<file path="config.mk">
export PLATFORM = asap7
export DESIGN_NAME = regfile_mp
export DESIGN_NICKNAME = d
export VERILOG_FILES = /design/src/rtl/regfile_mp.sv
export SDC_FILE = /design/constraint.sdc
export NUM_CORES = 2
export LEC_CHECK = 0
export BUFFER_PORTS_ARGS = -buffer_cell BUFx3_ASAP7_75t_R
export CAP_MARGIN = 20
export CORE_MARGIN = 1
export CORE_UTILIZATION = 60
export CORNER = TC
export DETAILED_ROUTE_END_ITERATION = 8
export PLACE_DENSITY = 0.79
export SYNTH_ARGS = -nofsm -noshare
export SYNTH_HDL_FRONTEND = slang
export SYNTH_SLANG_ARGS = --single-unit
</file>
<file path="constraint.sdc">
# times in ps, capacitances in fF
create_clock -name clk -period 435 [get_ports clk]
set_input_delay 87 -clock clk [delete_from_list [all_inputs] [get_ports clk]]
set_output_delay 87 -clock clk [all_outputs]
set_load 0.5 [all_outputs]
</file>
<file path="src/rtl/regfile_mp.sv">
// Multi-port register file with write-to-read forwarding, prioritised writes and
// a pending-write scoreboard; storage is zeroed one entry per cycle after reset.
module regfile_mp #(
  parameter int DEPTH    = 32,
  parameter int WIDTH    = 32,
  parameter int NUM_RD   = 2,
  parameter int NUM_WR   = 2,
  parameter int ZERO_REG = 1,
  localparam int AW      = $clog2(DEPTH)
) (
  input  logic                    clk,
  input  logic                    reset,
  input  logic                    stall,
  input  logic [NUM_RD*AW-1:0]    rd_addr,
  output logic [NUM_RD*WIDTH-1:0] rd_data,
  output logic [NUM_RD*AW-1:0]    rd_addr_out,
  output logic [NUM_RD-1:0]       rd_busy,
  input  logic [NUM_WR-1:0]       we,
  input  logic [NUM_WR*AW-1:0]    wa,
  input  logic [NUM_WR*WIDTH-1:0] wd,
  input  logic                    claim_en,
  input  logic [AW-1:0]           claim_addr,
  output logic                    ready
);

  typedef enum logic {CLEAR, RUN} state_t;

  state_t             state;
  logic [AW-1:0]      clr_idx;
  logic [WIDTH-1:0]   mem [DEPTH];
  logic [DEPTH-1:0]   busy;
  logic [DEPTH-1:0]   busy_next;
  logic [NUM_WR-1:0]  wr_ok;

  // A write commits only in RUN and never to a hard-wired zero register.
  always_comb begin
    wr_ok = '0;
    for (int j = 0; j < NUM_WR; j++) begin
      wr_ok[j] = (state == RUN) && we[j] &&
                 !((ZERO_REG != 0) && (wa[j*AW +: AW] == '0));
    end
  end

  // Claims are applied after write clears so a same-cycle claim wins.
  always_comb begin
    busy_next = busy;
    for (int j = 0; j < NUM_WR; j++) begin
      if (wr_ok[j]) busy_next[wa[j*AW +: AW]] = 1'b0;
    end
    if (state == RUN && claim_en) busy_next[claim_addr] = 1'b1;
    if (ZERO_REG != 0) busy_next[0] = 1'b0;
  end

  always_ff @(posedge clk) begin
    if (reset) begin
      state   <= CLEAR;
      clr_idx <= '0;
      busy    <= '0;
      ready   <= 1'b0;
    end else begin
      busy <= busy_next;
      case (state)
        CLEAR: begin
          clr_idx <= clr_idx + 1'b1;
          if (clr_idx == AW'(DEPTH - 1)) begin
            state <= RUN;
            ready <= 1'b1;
          end
        end
        default: state <= RUN;
      endcase
    end
  end

  // No parallel reset on storage; later write ports overwrite earlier ones.
  always_ff @(posedge clk) begin
    if (!reset) begin
      if (state == CLEAR) begin
        mem[clr_idx] <= '0;
      end else begin
        for (int j = 0; j < NUM_WR; j++) begin
          if (wr_ok[j]) mem[wa[j*AW +: AW]] <= wd[j*WIDTH +: WIDTH];
        end
      end
    end
  end

  for (genvar gi = 0; gi < NUM_RD; gi++) begin : g_rd
    logic [AW-1:0]    ra;
    logic [WIDTH-1:0] rd_next;
    logic [WIDTH-1:0] data_reg;
    logic [AW-1:0]    addr_reg;
    logic             busy_reg;

    assign ra = rd_addr[gi*AW +: AW];

    // Forward the winning in-flight write so back-to-back use needs no bubble.
    always_comb begin
      rd_next = mem[ra];
      for (int j = 0; j < NUM_WR; j++) begin
        if (wr_ok[j] && (wa[j*AW +: AW] == ra)) rd_next = wd[j*WIDTH +: WIDTH];
      end
      if ((ZERO_REG != 0) && (ra == '0)) rd_next = '0;
    end

    always_ff @(posedge clk) begin
      if (reset) begin
        data_reg <= '0;
        addr_reg <= '0;
        busy_reg <= 1'b0;
      end else if (state == RUN && !stall) begin
        data_reg <= rd_next;
        addr_reg <= ra;
        busy_reg <= busy_next[ra];
      end
    end

    assign rd_data[gi*WIDTH +: WIDTH] = data_reg;
    assign rd_addr_out[gi*AW +: AW]   = addr_reg;
    assign rd_busy[gi]                = busy_reg;
  end

endmodule

</file>
Word-level counts from Yosys, hierarchy flattened
Memory sizes are Yosys's and may differ from the RTL's.
Index checks and enable logic that the tools add are counted.
{"block": "totals", "reg_bits": 115, "latch_bits": 0, "ramBits": 1024, "rom_bits": 0, "in_bits": 95, "out_inout_bits": 77, "wordCells": 89, "mem_count": 1}
{"name": "mem", "depth": 32, "width": 32, "read_ports": 2, "rd_clocked_by_memory_dff": 0, "write_ports": 2, "line_no": "30", "source": "logic [WIDTH-1:0] mem [DEPTH];"}
{"block": "op_classes", "n_addsub": 1, "mul": 0, "n_div": 0, "order_cmp": 8, "n_eq_ne": 5, "shift": 0, "muxes": 35, "n_bitwise": 6, "reduce_logical": 22}
{"operator": "$mux W32", "count": 10}
{"operator": "$and A32 B32 Y32", "count": 2}
{"operator": "$not A32 Y32", "count": 2}
{"operator": "$or A32 B32 Y32", "count": 1}
{"operator": "$reduce_or A32 Y1", "count": 1}
{"operator": "$lt A5 B6 Y1 const B", "count": 5}
{"operator": "$eq A5 B5 Y1", "count": 4}
{"operator": "$logic_not A5 Y1", "count": 4}
{"operator": "$mux W1", "count": 19}
{"operator": "$demux W1 S5", "count": 3}
{"operator": "$ge A5 B1 Y1 const B", "count": 3}
{"operator": "$logic_and A1 B1 Y1", "count": 13}
{"operator": "$bmux W1 S5", "count": 2}
{"operator": "$add A5 B1 Y5 const B", "count": 1}
{"operator": "$eq A5 B5 Y1 const B", "count": 1}
{"operator": "$mux W5", "count": 1}
{"operator": "$logic_not A1 Y1", "count": 3}
{"operator": "$reduce_and A2 Y1", "count": 1}
{"operator": "$not A1 Y1", "count": 1}

Logic depth before layout (Yosys ltp)
{"block": "depth", "word_depth": 13, "depth_mapped": 12, "ltp_nobuf": 8}

Worst setup path before layout
No wires, ideal clock.
{"block": "synth_timing", "path_type": "in2reg", "from": "input port wa[4]", "to": "memory mem[16][12]", "setup_ps": 20.9, "arrival_ps": 398.5, "required_ps": 414.1, "path_slack_ps": 15.6, "path_stages": 10, "path_buffers": 2, "cell_sequence": "BUFx3 OR5x2 NAND3x2 OR2x2 OAI21x1 AND2x4 AO32x2 BUFx6f OA211x2 AOI21x1"}
{"element": "start: declaration", "line_no": "19", "source": "input logic [NUM_WR*AW-1:0] wa,"}
{"element": "end: declaration", "line_no": "30"}

==> flow_metrics.env <==
export IMPL_ranking_of_synthesized_cells_by_instance_count="NAND2x1_ASAP7_75t_R (1272), DFFHQNx1_ASAP7_75t_R (1138), OA211x2_ASAP7_75t_R (1108)"
export IMPL_number_of_top_level_design_ports=172
export IMPL_critPathTopFamily="buffers and inverters"
export IMPL_power_report_internal_total_w=0.005377
export IMPL_m4_wirelength_microns=8368
export IMPL_maxSlewViolCount=0
export IMPL_global_route_usage_total=0.2206
export IMPL_detailed_place_area_sq_um=1094
export IMPL_final_ant_viol_nets=0
export IMPL_crit_path_cell_trace="INVx1 > BUFx3 > AND2x2 > AO32x1 > AND2x2 > AND2x4 > BUFx3 > AOI21x1 > BUFx24 > AO222x2"
export IMPL_drc=0
export IMPL_dieWidth_microns=44.13
export IMPL_cts_root_buf="BUFx8_ASAP7_75t_R"
export IMPL_clock_sink_count=1138
export IMPL_synth_area_sq_um=1065
export IMPL_fp_dieArea_sq_um=1947
export IMPL_cpPeakStageDelay_ps=59
export IMPL_m4_usage=0.09573
export IMPL_cp_num_buf_inv=4
export IMPL_fin_nets=8824
export IMPL_setup_viol=0
export IMPL_postCtsHoldBufs=0
export IMPL_timing_max_cap_violations=0
export IMPL_grt_busiest_layer="M2"
export IMPL_rr_endpoint="mem[10][7]$_DFFE_PP_"
export IMPL_fp_row_count=155
export IMPL_detailroute_wirelength_m3_microns=17050
export IMPL_power_frac_comb=0.198
export IMPL_grt_pass1_wl_microns=51940
export IMPL_fin_worst_hold_slack_ps=10.83
export IMPL_global_route_overflow_total=0
export IMPL_critical_path_endpoint_type="flip-flop"
export IMPL_worst_path_max_delay_cell="AO222x2_ASAP7_75t_R"
export IMPL_netlist_cell_type_count=43
export IMPL_leakage_power_of_the_design_nw=1136
export IMPL_multi_input_gate_area_sq_um=612.1
export IMPL_synth_nets=8960
export IMPL_crit_path_start_kind="flip-flop"
export IMPL_fin_area_sq_um=1121
export IMPL_worst_path_max_fanout=32
export IMPL_place_detailed_hpwl_microns=26280
export IMPL_pwr_share_seq=0.483
export IMPL_detailedRoute_firstIterationViolations=3773
export IMPL_pwr_density_cell_nw_per_um2=6688
export IMPL_post_route_worst_setup_slack_ps=14.88
export IMPL_post_cts_resized_instances=0
export IMPL_min_to="g_rd[0].data_reg[13]$_SDFFE_PP0P_"
export IMPL_final_setup_tns_ps=0
export IMPL_first_global_vias=79980
export IMPL_yosysWarnings=1
export IMPL_timing_hold_worst_start="wd[13]"
export IMPL_core_box_area_sq_um=1760
export IMPL_clk_path_buf_depth=3
export IMPL_n_fill_cell=8721
export IMPL_drt_pass1_iterations=6
export IMPL_gr_m3_demand_resource=0.4274
export IMPL_synthesis_instances=8865
export IMPL_outcome="finished clean"
export IMPL_ctsHtreeMaxLevel=3
export IMPL_synth_top_cell_by_area="DFFHQNx1_ASAP7_75t_R"
export IMPL_setup_worst_path_class="flip-flop to flip-flop"
export IMPL_worst_clock_skew_ps=12.60
export IMPL_switching_share=0.2824
export IMPL_max_freq_mhz=2380
export IMPL_sequential_element_share_of_the_synthesized_area=0.3117
export IMPL_cts_setup_buffers=0
export IMPL_rsz_0062_raised_after_global_routing="false"
export IMPL_fin_crit_ps=420.1
export IMPL_route_final_wire_length_microns=37860
export IMPL_worst_hold_path_type="input port to flip-flop"
export IMPL_grt_start_max_net_pins=72
export IMPL_share_of_async_settable_or_async_resettable_flops_after_synthesis=0
export IMPL_globalRoutem2Util=0.4649
export IMPL_cts_tree="built"
export IMPL_seqCellArea_sq_um=331.8
export IMPL_final_hold_viol_count=0
export IMPL_ff2ff_path_depth=10
export IMPL_numPortBuffers=171
export IMPL_synth_top_area_share=0.3117
export IMPL_start_util=0.6048
export IMPL_worst_r2r_startpoint="state$_SDFF_PP0_"
export IMPL_vdd_drop_max_uv=4627
export IMPL_routedWlPerCell_microns=4.130
export IMPL_area_growth_pct=5.257
export IMPL_worst_slew_pin_transition_ps=259.8
export IMPL_synth_most_common_cell="NAND2x1_ASAP7_75t_R"
export IMPL_post_synth_cell_area_avg_sq_um=0.1201
export IMPL_route_vias_total=96030
export IMPL_antennaDiodeCount=0
export IMPL_worst_r2r_setup_slack_ps=15
export IMPL_layout_drive_gt1_share=0.3754
export IMPL_power_switching_w=0.002117
export IMPL_fin_crit_sh=0.9658
export IMPL_synth_ff_type="DFFHQNx1_ASAP7_75t_R"
export IMPL_cts_buffers=66
export IMPL_power_share_clock=0.320
export IMPL_netlist_top_cells_area="DFFHQNx1_ASAP7_75t_R (31%), OA211x2_ASAP7_75t_R (12%), NAND2x1_ASAP7_75t_R (10%)"
export IMPL_hold_depth=3
export IMPL_max_slew_margin_rel=0.1880
export IMPL_report_power_total_w=0.007495
export IMPL_largest_register_ffs=1024
export IMPL_post_place_ws_ps=-15.62
export IMPL_worst_endpoint_required_ps=532
export IMPL_crit_arrival_ps=517
export IMPL_routabilityCongestion=0.6654
export IMPL_clk_pin_slew_worst_paths_ps=19
export IMPL_synth_seq_cells=1138
export IMPL_wl_m2_microns=9405
export IMPL_dieHeight_microns=44.13
export IMPL_worstSkewPairLatency_ps=111
export IMPL_viasPerCell=10.48
## cell families (layout without fill, tap and decap cells)
family,count (synthesis),in the layout,synth area share
and+or+nand+nor,2803,2803,0.2330
buffers and inverters,1995,1909,0.1136
AOI/OAI and AO/OA,2908,2908,0.3386
DFF,1138,1138,0.3117
xor gates and xnor gates,21,21,0.003163
## cells in the final DEF, fill, tap and decap left out, types with 15 or more instances in the layout
master                   n
AND2x2_ASAP7_75t_R     247
AND3x1_ASAP7_75t_R     273
AND4x1_ASAP7_75t_R      20
AO21x1_ASAP7_75t_R     389
AO221x1_ASAP7_75t_R    217
AO222x2_ASAP7_75t_R    512
AO32x1_ASAP7_75t_R      86
AOI21x1_ASAP7_75t_R    119
BUFx10_ASAP7_75t_R      21
BUFx16f_ASAP7_75t_R     60
BUFx2_ASAP7_75t_R       15
BUFx3_ASAP7_75t_R      482
BUFx6f_ASAP7_75t_R     327
DFFHQNx1_ASAP7_75t_R  1138
INVx1_ASAP7_75t_R      947
NAND2x1_ASAP7_75t_R   1272
NOR2x1_ASAP7_75t_R     355
OA211x2_ASAP7_75t_R   1108
OA21x2_ASAP7_75t_R     383
OAI21x1_ASAP7_75t_R     23
OR3x1_ASAP7_75t_R      577
## stage by stage
stage	utilization	cells
after floorplan	-	8865
after global placement	0.6214	9049
after detailed placement	0.6214	9049
after CTS	0.6366	9167
after global routing	0.6366	9167
final	0.6366	9167
## cell type report
type                    instances  area share
multi-input cells            5732      0.5461
clock buffers                 100     0.02226
well taps                     388     0.01010
repair buffers                836     0.08625
clock inverters                18    0.001678
inverters                     955     0.03752
flip-flops and latches       1138      0.2961
## power groups by stage
stage,clock network [W],registers (W),logic [W]
finish,0.00240,0.00362,0.00148
global route,0.00244,0.00362,0.00151
CTS,0.00235,0.00362,0.00145
detailed placement,0,0.00372,0.00144
global placement,0,0.00372,0.00143
floorplan,0,0.00370,0.00119
## layer usage
layer  part of all wire  vias up
M5                0.076       90
M6               0.0029        8
M1                    -    31600
M3                 0.45    12660
M4                 0.22     1799
M2                 0.25    49870
M7               0.0011        -
## worst reg2reg max path, delay by kind of cell, from the launching register on
kind                   cells  stage delay, ps
AOI/OAI and AO/OA          3             132
buffers and inverters      4             130
and+or+nand+nor            3              95
DFF                        1              54
## how the worst max path moves through the flow
stage	cells past startpoint	slack [ps]	end	start
after floorplan	10	16	mem[16][12]$_DFFE_PP_	wa[4]
after global placement	9	-15	mem[16][31]$_DFFE_PP_	wa[1]
after detailed placement	10	-16	mem[16][31]$_DFFE_PP_	wa[1]
after CTS	10	31	g_rd[1].busy_reg$_SDFFE_PP0P_	state$_SDFF_PP0_
after global routing	10	7	mem[10][7]$_DFFE_PP_	state$_SDFF_PP0_
final	10	15	mem[10][7]$_DFFE_PP_	state$_SDFF_PP0_
Power figures use the tool's default switching activity.
